`config.mk`:
```
export PLATFORM = ihp-sg13g2
export DESIGN_NAME = stream_rr_arbiter
export DESIGN_NICKNAME = d
export VERILOG_FILES = /design/src/rtl/stream_rr_arbiter.sv
export SDC_FILE = /design/constraint.sdc
export NUM_CORES = 1
export LEC_CHECK = 0
export BUFFER_PORTS_ARGS = -buffer_cell sg13g2_buf_2
export CELL_PAD_IN_SITES_DETAIL_PLACEMENT = 1
export CELL_PAD_IN_SITES_GLOBAL_PLACEMENT = 1
export CORE_MARGIN = 24
export CORE_UTILIZATION = 41
export DETAILED_ROUTE_END_ITERATION = 8
export GPL_TIMING_DRIVEN = 1
export PLACE_DENSITY_LB_ADDON = 0.15
export SYNTH_ARGS = -nofsm -noshare
export SYNTH_HDL_FRONTEND = slang
export SYNTH_SLANG_ARGS = --single-unit
```
`constraint.sdc`:
```
create_clock -name clock -period 4.05 [get_ports clock]
set_input_delay 0.81 -clock clock [delete_from_list [all_inputs] [get_ports clock]]
set_output_delay 0.81 -clock clock [all_outputs]
set_load 0.03 [all_outputs]
```
`src/rtl/stream_rr_arbiter.sv`:
```
// Packet-aware round-robin arbiter: N valid/ready beat streams share one
// registered 8-bit output stream; a granted packet owns it until its last beat.
module stream_rr_arbiter #(
  parameter  int N   = 4,
  localparam int IDW = $clog2(N)
) (
  input  logic           clock,
  input  logic           reset,
  input  logic [N-1:0]   in_valid,
  output logic [N-1:0]   in_ready,
  input  logic [8*N-1:0] in_data,
  input  logic [N-1:0]   in_last,
  output logic           o_valid,
  input  logic           o_ready,
  output logic [7:0]     o_data,
  output logic           o_last,
  output logic [IDW-1:0] o_src,
  output logic           busy
);

  typedef enum logic {
    IDLE,
    LOCKED
  } state_e;

  state_e         state_q, state_d;
  logic [IDW-1:0] rr_ptr_q, rr_ptr_d;
  logic [IDW-1:0] lock_id_q, lock_id_d;
  logic           o_valid_q, o_valid_d;
  logic [7:0]     o_data_q, o_data_d;
  logic           o_last_q, o_last_d;
  logic [IDW-1:0] o_src_q, o_src_d;

  logic [2*N-1:0] dbl;
  logic [IDW-1:0] winner;
  logic [IDW-1:0] grant;
  logic [7:0]     beat_data;
  logic           beat_last;
  logic           beat_valid;
  logic           slot_free;
  logic           offer;
  logic           xfer;

  function automatic logic [IDW-1:0] inc_mod(input logic [IDW-1:0] v);
    logic [IDW-1:0] r;
    if (int'(v) >= N - 1) r = '0;
    else r = v + 1'b1;
    return r;
  endfunction

  // Rotate so bit k is requester (rr_ptr+k) mod N; lowest k wins.
  always_comb begin
    int s;
    s = 0;
    winner = rr_ptr_q;
    dbl = {in_valid, in_valid} >> rr_ptr_q;
    for (int k = N - 1; k >= 0; k--) begin
      if (dbl[k]) begin
        s = int'(rr_ptr_q) + k;
        if (s >= N) s = s - N;
        winner = s[IDW-1:0];
      end
    end
  end

  always_comb begin
    grant = (state_q == IDLE) ? winner : lock_id_q;
    beat_data = '0;
    beat_last = 1'b0;
    beat_valid = 1'b0;
    for (int g = 0; g < N; g++) begin
      if (grant == IDW'(g)) begin
        beat_data = in_data[8*g +: 8];
        beat_last = in_last[g];
        beat_valid = in_valid[g];
      end
    end
    slot_free = !o_valid_q || o_ready;
    // A locked owner sees ready even across gaps in its packet.
    offer = reset && slot_free &&
            (beat_valid || state_q == LOCKED);
    in_ready = '0;
    for (int g = 0; g < N; g++) begin
      in_ready[g] = offer && (grant == IDW'(g));
    end
    xfer = offer && beat_valid;
  end

  always_comb begin
    state_d = state_q;
    rr_ptr_d = rr_ptr_q;
    lock_id_d = lock_id_q;
    o_valid_d = o_valid_q;
    o_data_d = o_data_q;
    o_last_d = o_last_q;
    o_src_d = o_src_q;
    if (xfer) begin
      o_valid_d = 1'b1;
      o_data_d = beat_data;
      o_last_d = beat_last;
      o_src_d = grant;
    end else if (o_ready) begin
      o_valid_d = 1'b0;
    end
    unique case (state_q)
      IDLE: begin
        if (xfer) begin
          if (beat_last) begin
            rr_ptr_d = inc_mod(grant);
          end else begin
            state_d = LOCKED;
            lock_id_d = grant;
          end
        end
      end
      LOCKED: begin
        if (xfer && beat_last) begin
          state_d = IDLE;
          rr_ptr_d = inc_mod(lock_id_q);
        end
      end
      default: state_d = IDLE;
    endcase
  end

  always_ff @(posedge clock or negedge reset) begin
    if (!reset) begin
      state_q <= IDLE;
      rr_ptr_q <= '0;
      lock_id_q <= '0;
      o_valid_q <= 1'b0;
      o_data_q <= '0;
      o_last_q <= 1'b0;
      o_src_q <= '0;
    end else begin
      state_q <= state_d;
      rr_ptr_q <= rr_ptr_d;
      lock_id_q <= lock_id_d;
      o_valid_q <= o_valid_d;
      o_data_q <= o_data_d;
      o_last_q <= o_last_d;
      o_src_q <= o_src_d;
    end
  end

  assign o_valid = o_valid_q;
  assign o_data = o_data_q;
  assign o_last = o_last_q;
  assign o_src = o_src_q;
  assign busy = (state_q == LOCKED);

endmodule

```
### Word level (Yosys, flattened, before mapping)

Index checks and enable logic that the tools add are counted.

| storage, ports and cells | value |
|---|---|
| bits in writable memories | 0 |
| word-level logic and storage cells | 79 |
| memories kept | 0 |
| ROM bits | 0 |
| register bits | 17 |
| output and inout port bits | 17 |
| latch bits | 0 |

| cells by class | value |
|---|---|
| bitwise logic cells | 2 |
| shifts and indexed selects | 1 |
| reduce and logical (&&, ||, !) cells | 15 |
| mux-type cells | 33 |
| magnitude comparators | 6 |
| equal/unequal tests | 6 |
| divide/modulo/power cells | 0 |
| multipliers | 0 |
| $add $sub $neg | 9 |

Operator list:

| kind | number |
|---|---|
| 8-bit two-way mux | 4 |
| 2-bit two-way mux | 14 |
| 1-bit two-way mux | 13 |
| 3-bit greater-or-equal comparator, second input constant | 3 |
| 1-bit logical AND | 8 |
| 8-bit by 2-bit >> shifter with 4-bit output | 1 |
| 2-bit by 1-bit subtractor with 2-bit output, second input constant | 4 |
| 2-bit by 2-bit adder with 3-bit output, second input constant | 2 |
| 3-bit AND reduction | 2 |
| 2-bit by 1-bit adder with 2-bit output, second input constant | 2 |
| 2-bit == test, second input constant | 2 |
| 2-bit greater-or-equal comparator, second input constant | 2 |
| 2-bit != test, second input constant | 2 |
| 2-bit case mux with 2 select lines | 1 |
| 2-bit by 1-bit adder with 3-bit output, second input constant | 1 |
| 2-bit by 3-bit greater-or-equal comparator with 1-bit output, second input constant | 1 |
| 2-bit by 1-bit == test with 1-bit output, second input constant | 1 |
| 2-bit logical NOT | 1 |
| 1-bit logical OR | 2 |
| 2-bit by 1-bit != test with 1-bit output, second input constant | 1 |
| 1-bit NOT | 2 |
| 1-bit case mux with 2 select lines | 1 |
| 2-bit nonzero test | 1 |
| 1-bit logical NOT | 1 |

### Depth between registers and ports, before layout

Gate-level depths: netlist (run 1).

| depth | value |
|---|---|
| depth after elaboration | 19 |
| gate-level depth with buffers | 10 |

### Worst setup path after synthesis (run 1)

Ideal clock, no wire load.

| timing | value |
|---|---|
| path type | input to output |
| from | in in_valid[3] |
| to | out in_ready[1] |
| data arrival time | 1639 ps |
| setup slack | 1601 ps |
| required time | 3240 ps |
| cell stages on the path | 6 |
| path buffers | 1 |
| path through | nand2b_1 a21oi_2 nor4_2 nor2b_1 buf_4 nor3_1 |

| on the way | value |
|---|---|
| longest elaborated chain between the ends | 14 |

RTL lines:

| element | RTL line | text |
|---|---|---|
| start, declared | 9 | `input logic [N-1:0] in_valid,` |
| 8-bit by 2-bit >> shifter with 4-bit output | 56 | `dbl = {in_valid, in_valid} >> rr_ptr_q;` |
| 2-bit two-way mux (4 in a row) | 58 | `if (dbl[k]) begin` |
| 2-bit two-way mux | 67 | `grant = (state_q == IDLE) ? winner : lock_id_q;` |
| 2-bit logical NOT | 72 | `if (grant == IDW'(g)) begin` |
| 1-bit two-way mux (4 in a row) | 72 |  |
| 1-bit logical OR | 81 | `(beat_valid \|\| state_q == LOCKED);` |
| 1-bit logical AND | 80 | `offer = reset && slot_free &&` |
| 1-bit logical AND * | 84 | `in_ready[g] = offer && (grant == IDW'(g));` |
| end, declared | 10 | `output logic [N-1:0] in_ready,` |

Mark *: on every way between the ends. The rest lies on a longest branch, timed or not.

### Worst setup path in the final report (run 1)

| timing | value |
|---|---|
| from | in in_valid[0] |
| to | out in_ready[1] |

Same word-level chain as after synthesis.

==> results.toml, run 1 <==
[drt]
vias = 1172
wl_metal2_um = 3680
wl_metal4_um = 200
ant_nets = 0
drtPass1Iterations = 4
top_layer = "Metal4"
routed_wl_um = 6400
drc = 0
avgRoutedWirePerCell_um = 33.5
drtIter0Drc = 15
vias_per_cell = 6.14
route.metal3.wl_um = 2520

[timing]
hold_viol = 0
drv_fanout = 0
slew_headroom = 0.767
final.setup_skew_ns = 0.00104
fin_hold_ws_ns = 0.297
max_freq_mhz = 356
rsz0062_at_grt = "no"
slew_viol_final = 0
period_needed_ns = 2.81
fin_tns_setup_ns = 0
tightest_slew_ns = 0.585
setup_violations = 0
worst_slack_ns = 1.24
period_share = 0.694

[clock_tree]
ctsRootBufferMaster = "buf_4"
holdBufCountCts = 0
cts_buffers = 5
htreeDepth = 2
clk_pin_slew_ns = 0.04
insertion_delay_ns = 0.18
clockBufferDepth = 2
ctsResizeCount = 0
cts.sinks = 17
cts_tree = "built"
cts_setup_buffers = 0

[die]
fp-row-count = 18
taps = 0
start_util = 0.447
fp.dieH_um = 122
die-width_um = 122
core_sq_um = 5030
num_io_pins = 60
die_area_sq_um = 14900

[worst_setup_path]
critPathArrivalTime_ns = 2.00
cp-end-kind = "primary output"
criticalPathCategory = "input pin to primary output"
start_kind = "input pin"
cp.required_ns = 3.24
crit_fanout = 8

[synthesis]
yosys.area.top_type = "dfrbpq_1"
ys_seq_area_frac = 0.370
syn-num-nets = 166
syn_area_sq_um = 2250
synth_seq_cells = 17
synth_top_area_frac = 0.370
syn_area_per_cell_sq_um = 18.3
yosys_warnings = 1
synth_cells = 123
synth_cell_types = 32
synth.area.top_cells = "dfrbpq_1 (37%), mux4_1 (15%), mux2_1 (8.9%), nand2_1 (3.9%), o21ai_1 (3.6%)"

[grt]
grt_antenna_before_repair = 0
grt-ovfl-total = 0
grt_max_degree = 9
grt_pass1_wl_um = 9410
grt_usage = 0.0600
grt_pass1_vias = 1247

[final_layout]
fin_nets = 233
fin_area_sq_um = 2830
antenna_cells = 0
area_delta_synth_final_pct = 26.1
stdcell_count = 191
drive_gt1_frac = 0.398

[place]
place_hpwl_um = 5500
routabilityCongestion = 0.544
place_ws_ns = 1.25
dpl-instance-area_sq_um = 2750
io_buffers = 59
dp.cells = 183

[min_path]
worstHoldPathType = "register to register"

[pwr]
leakagePower_uw = 0.135
p_per_area_nw_per_um2 = 368
ir_worst_vdd_v = 0.00454

[status]
run_status = "finished, final reports clean"

[run]
drv_cap = 0
-- per-stage QoR --
| stage | util | power (uW) |
|---|---|---|
| after floorplan | - | 833 |
| after global placement | 0.546 | 946 |
| after detailed placement | 0.546 | 963 |
| after CTS | 0.563 | 1050 |
| after global routing | 0.563 | 1100 |
| final | 0.563 | 1040 |
-- routing by layer --
metal,track usage,up-vias
Metal5,0,-
Metal4,0.00418,0
Metal3,0.0852,29
Metal2,0.160,532
Metal1,-,611
-- synthesized netlist by cell type, drive strengths merged --
cell and count:
nor3 6, or4 1, a22oi 3, nor4 1, nand3 4, nor2b 2, or2 3, nand3b 1
o21ai 9, and2 2, or3 1, nand2b 7, mux2 12, a21o 3, dfrbpq 17, a221oi 1
inv 7, xnor2 1, buf 5, a21oi 6, nor2 7, and3 1, mux4 9, nand2 12
nand4 2
-- final cells by class --
type | count | area (sq um)
clock inverter | 3 | 16.3
timing repair buffer | 65 | 579
multi-input combinational | 94 | 1300
clock buffer | 5 | 72.6
sequential | 17 | 833
inverter | 7 | 38.1
fill | 358 | 2200
-- worst paths after layout --
check,from,end,slack (ns),depth (start not counted)
min in group asynchronous,reset,o_data[5]$_DFFE_PN0P_,0.82,1
max in group asynchronous,reset,o_src[0]$_DFFE_PN0P_,2.93,2
max reg2reg,rr_ptr_q[0]$_DFFE_PN0P_,lock_id_q[0]$_DFFE_PN0P_,2.20,7
min,o_src[0]$_DFFE_PN0P_,o_src[0]$_DFFE_PN0P_,0.30,2
min reg2reg,o_src[0]$_DFFE_PN0P_,o_src[0]$_DFFE_PN0P_,0.30,2
max,in_valid[0],in_ready[1],1.24,7
-- cells by family (layout without fill, tap and decap cells) --
group | Yosys count | in the layout | synth area share
multiplexers | 21 | 21 | 0.250
buffers and inverters | 12 | 80 | 0.0533
flip-flops | 17 | 17 | 0.370
AND/OR/NAND/NOR | 50 | 50 | 0.214
XOR/XNOR | 1 | 1 | 0.00646
AO/OA/AOI/OAI | 22 | 22 | 0.106
-- power breakdown --
part	internal (uW)	switching, uW	total [uW]
Clock	47.5	39.4	87.0
Combinational	285	282	567
Sequential	347	41.6	389
Total	680	363	1040
-- cells in the final DEF (no fill, tap or decap), types with 3 or more instances in the layout --
master    Yosys  routed
a21o_1        3       3
a21oi_1       3       3
a21oi_2       3       3
a22oi_1       3       3
buf_1         0       6
buf_2         0      59
buf_4         4       5
dfrbpq_1     17      17
inv_1         7      10
mux2_1       11      11
mux4_1        9       9
nand2_1      12      12
nand2b_1      6       6
nand3_1       4       4
nor2_1        6       6
nor3_1        4       4
o21ai_1       9       9
-- worst max-delay path: stages --
cell and delay [ns]:
buf_2 0.10, nand2b_1 0.12, a21oi_2 0.14, nor4_2 0.09
nor2b_1 0.46, nor3_1 0.14, buf_2 0.14
-- flip-flops by register name (all words and copies together) (netlist names) --
name	flops
o_data	8
lock_id_q	2
o_src	2
rr_ptr_q	2
busy	1
o_last	1
o_valid	1
Power figures use the tool's default switching activity.
==> run 2, diff against run 1 <==
--- a/config.mk
+++ b/config.mk
@@ -9,7 +9,7 @@
 export CELL_PAD_IN_SITES_DETAIL_PLACEMENT = 1
 export CELL_PAD_IN_SITES_GLOBAL_PLACEMENT = 1
 export CORE_MARGIN = 24
-export CORE_UTILIZATION = 41
+export CORE_UTILIZATION = 38
 export DETAILED_ROUTE_END_ITERATION = 8
 export GPL_TIMING_DRIVEN = 1
 export PLACE_DENSITY_LB_ADDON = 0.15
==> constraint.sdc (replaced) <==
create_clock -name clock -period 2.9 [get_ports clock]
set_input_delay 0.58 -clock clock [delete_from_list [all_inputs] [get_ports clock]]
set_output_delay 0.58 -clock clock [all_outputs]
set_load 0.03 [all_outputs]
==> results.toml, run 2 (same netlist as run 1, synthesis figures left out) <==
[timing]
tightest_slew_ns = 0.361
period_needed_ns = 2.18
fin_tns_setup_ns = 0
final.setup_skew_ns = 0.00273
setup_violations = 0
slew_headroom = 0.856
slew_viol_final = 0
period_share = 0.751
drv_fanout = 0
worst_slack_ns = 0.722
rsz0062_at_grt = "no"
hold_viol = 0
max_freq_mhz = 459

[clock_tree]
holdBufCountCts = 0
ctsResizeCount = 0
clk_pin_slew_ns = 0.04
clockBufferDepth = 2
cts.sinks = 17
cts_buffers = 5
htreeDepth = 2
cts_setup_buffers = 0
cts_tree = "built"
insertion_delay_ns = 0.18
ctsRootBufferMaster = "buf_4"

[drt]
vias = 1097
routed_wl_um = 5990
vias_per_cell = 5.74
ant_nets = 0
drtIter0Drc = 31
drc = 0
drtPass1Iterations = 4
avgRoutedWirePerCell_um = 31.4

[place]
place_hpwl_um = 5160
io_buffers = 59
dp.cells = 183
dpl-instance-area_sq_um = 2750
routabilityCongestion = 0.545
place_ws_ns = 0.676

[final_layout]
fin_area_sq_um = 2830
fin_nets = 233
area_delta_synth_final_pct = 26.1
stdcell_count = 191
layout_commonest_cell = "buf_2"
largest_reg_flops = 8
drive_gt1_frac = 0.398
antenna_cells = 0
final_cell_mix = "buf_2 (59), dfrbpq_1 (17), nand2_1 (12)"

[pwr]
p_switching_uw = 502
ir_worst_vdd_v = 0.00304
power_frac_seq = 0.373
p_per_area_nw_per_um2 = 512
pwr-share-clk = 0.084
comb_power_share = 0.543
leakagePower_uw = 0.166
finalPower_uw = 1450
internal_power_uw = 949
sw_frac_of_total = 0.346

[die]
fp-row-count = 19
taps = 0
fp.dieH_um = 125
num_io_pins = 60
core_sq_um = 5520
start_util = 0.408
die-width_um = 125
die_area_sq_um = 15600

[grt]
grt_max_degree = 9
grt_usage = 0.0534
grt-ovfl-total = 0
grt_pass1_vias = 1276
grt_antenna_before_repair = 0
grt_pass1_wl_um = 8960

[worst_setup_path]
start_kind = "input pin"
crit_fanout = 8
worstReg2RegEnd = "rr_ptr_q[1]$_DFFE_PN0P_"
cp-end-kind = "primary output"
timing.rr.start = "rr_ptr_q[0]$_DFFE_PN0P_"
worst_r2r_path_depth = 8
criticalPathCategory = "input pin to primary output"
regToRegSetupSlack_ns = 1.08
cp.required_ns = 2.32
critPathArrivalTime_ns = 1.60

[min_path]
min_to = "o_src[0]$_DFFE_PN0P_"
worstHoldPathType = "register to register"
hp-start = "o_src[0]$_DFFE_PN0P_"
hold_depth = 2

[run]
drv_cap = 0

[status]
run_status = "finished, final reports clean"
-- run 2: through the flow --
step,hold slack [ns],utilization
CTS,0.290,0.514
global placement,0.273,0.498
detailed placement,0.278,0.498
floorplan,0.290,-
global route,0.320,0.514
finish,0.288,0.514
-- run 2: layout make-up --
| type | count | area (sq um) |
|---|---|---|
| clock buffers | 5 | 72.6 |
| clock inverters | 3 | 16.3 |
| fillers | 395 | 2680 |
| inverters | 7 | 38.1 |
| multi-input cells | 94 | 1300 |
| flip-flops and latches | 17 | 833 |
| repair buffers | 65 | 579 |
-- run 2: routing by layer --
metal	vias up	routed length (um)	track usage
Metal1	604	-	-
Metal2	491	3360	0.138
Metal3	2	2630	0.0820
Metal4	0	5	0
Metal5	-	0	0
-- run 2: worst max path at each step --
stage | slack (ns) | endpoint | from
global placement | 0.71 | in_ready[2] | in_valid[2]
floorplan | 0.91 | in_ready[1] | in_valid[3]
detailed placement | 0.68 | rr_ptr_q[1]$_DFFE_PN0P_ | in_valid[1]
global route | 0.61 | in_ready[2] | in_valid[0]
CTS | 0.73 | in_ready[2] | in_valid[0]
finish | 0.72 | in_ready[3] | in_valid[0]
-- run 2: power by group through the flow --
stage | logic (uW) | registers, uW | clock network (uW)
floorplan | 557 | 606 | 0
global placement | 781 | 543 | 0
detailed placement | 798 | 547 | 0
CTS | 800 | 544 | 124
global route | 854 | 552 | 137
finish | 788 | 541 | 122
-- run 2: worst max-delay path: stages --
cell,delay (ns)
buf_2,0.10
nand2b_1,0.08
nand4_1,0.23
and3_1,0.18
nor3_2,0.14
nand2_1,0.09
nor2_1,0.07
buf_2,0.13
==> run 3, diff against run 2 <==
==> constraint.sdc (replaced) <==
create_clock -name clock -period 2.19 [get_ports clock]
set_input_delay 0.438 -clock clock [delete_from_list [all_inputs] [get_ports clock]]
set_output_delay 0.438 -clock clock [all_outputs]
set_load 0.03 [all_outputs]
==> results.toml, run 3 (same netlist as run 1, synthesis figures left out) <==
[status]
run_status = "finished, final reports clean"

[pwr]
comb_power_share = 0.545
pwr-share-clk = 0.087
ir_worst_vdd_v = 0.0105
p_switching_uw = 692
leakagePower_uw = 0.167
internal_power_uw = 1260
sw_frac_of_total = 0.355
p_per_area_nw_per_um2 = 687
power_frac_seq = 0.368

[die]
fp.dieH_um = 125
taps = 0
die-width_um = 125
start_util = 0.408
core_sq_um = 5520
fp-row-count = 19
die_area_sq_um = 15600
num_io_pins = 60

[clock_tree]
clockBufferDepth = 2
holdBufCountCts = 0
cts_tree = "built"
htreeDepth = 2
cts_setup_buffers = 0
insertion_delay_ns = 0.19
cts.sinks = 17
ctsResizeCount = 0
clk_pin_slew_ns = 0.04
ctsRootBufferMaster = "buf_4"
cts_buffers = 5

[place]
place_hpwl_um = 5360
dp.cells = 184
io_buffers = 59
routabilityCongestion = 0.542

[drt]
drc = 0
drtPass1Iterations = 4
avgRoutedWirePerCell_um = 33.5
vias = 1164
route.metal3.wl_um = 2790
drtIter0Drc = 37
ant_nets = 0
wl_metal2_um = 3590
wl_metal4_um = 50
routed_wl_um = 6420
vias_per_cell = 6.06

[timing]
drv_fanout = 0
period_share = 0.921
max_freq_mhz = 496
setup_violations = 0
fin_tns_setup_ns = 0
period_needed_ns = 2.02
final.setup_skew_ns = 0.00764
slew_viol_final = 0
tightest_slew_ns = 0.326
hold_viol = 0
slew_headroom = 0.870
rsz0062_at_grt = "no"

[final_layout]
drive_gt1_frac = 0.396
layout_commonest_cell = "buf_2"
area_delta_synth_final_pct = 26.4
fill_cells = 388
stdcell_count = 192
final_cell_mix = "buf_2 (59), dfrbpq_1 (17), nand2_1 (12)"
fin_nets = 234
largest_reg_flops = 8
antenna_cells = 0

[worst_setup_path]
criticalPathCategory = "input pin to primary output"
cp.required_ns = 1.75
crit_start = "in_valid[0]"
start_kind = "input pin"
cp-end-kind = "primary output"
critPathArrivalTime_ns = 1.58
worst_r2r_path_depth = 7
crit_fanout = 8
timing.rr.start = "rr_ptr_q[0]$_DFFE_PN0P_"

[grt]
grt_max_degree = 9
grt_pass1_vias = 1302
grt_usage = 0.0578
grt_antenna_before_repair = 0
grt-ovfl-total = 0
grt_pass1_wl_um = 9690

[min_path]
hp-start = "o_src[0]$_DFFE_PN0P_"
worstHoldPathType = "register to register"
hold_depth = 2

[run]
drv_cap = 0
run 3: cell count changes in the layout (fill, tap and decap cells not counted):
cell,change
buf_1,+1
run 3: path summary, 6_finish.rpt:
kind,end,slack [ns]
worst max-delay path,in_ready[0],0.17
worst min-delay path,o_src[0]$_DFFE_PN0P_,0.31
worst max register to register,o_data[1]$_DFFE_PN0P_,0.50
worst min register to register,o_src[0]$_DFFE_PN0P_,0.31
max in group asynchronous,o_data[4]$_DFFE_PN0P_,1.46
min in group asynchronous,o_src[1]$_DFFE_PN0P_,0.44
run 3: per-layer routing:
layer | global-route usage | up-vias | share of wire
Metal2 | 0.146 | 540 | 0.56
Metal3 | 0.0913 | 18 | 0.43
Metal5 | 0 | - | 0
Metal1 | - | 606 | -
Metal4 | 0 | 0 | 0.0078
run 3: power groups by stage:
stage | clock network [uW] | logic, uW | registers [uW]
floorplan | 0 | 738 | 802
global placement | 0 | 1050 | 721
detailed placement | 0 | 1070 | 724
CTS | 171 | 1080 | 722
global route | 182 | 1150 | 734
finish | 170 | 1060 | 719
run 3: layout make-up:
class	count	area, sq um	area share
Multi-Input combinational cell	94	1300	0.456
Clock inverter	3	16.3	0.00575
Timing Repair Buffer	66	586	0.206
Inverter	7	38.1	0.0134
Clock buffer	5	72.6	0.0255
Sequential cell	17	833	0.293
run 3: stage by stage:
step	hold WS [ns]	worst slack [ns]	utilization	instance area (sq um)	power, uW
floorplan	0.290	0.485	-	2250	1540
global placement	0.274	0.246	0.499	2750	1770
detailed placement	0.304	0.173	0.499	2750	1800
CTS	0.315	0.168	0.515	2840	1970
global route	0.323	0.0612	0.515	2840	2070
finish	0.308	0.173	0.515	2840	1950
run 3: critical path, cell delays in order:
cell	delay [ns]
buf_2	0.10
nand2b_1	0.12
a21oi_2	0.14
nor4_2	0.10
nand2b_1	0.32
nor3_1	0.19
buf_2	0.17
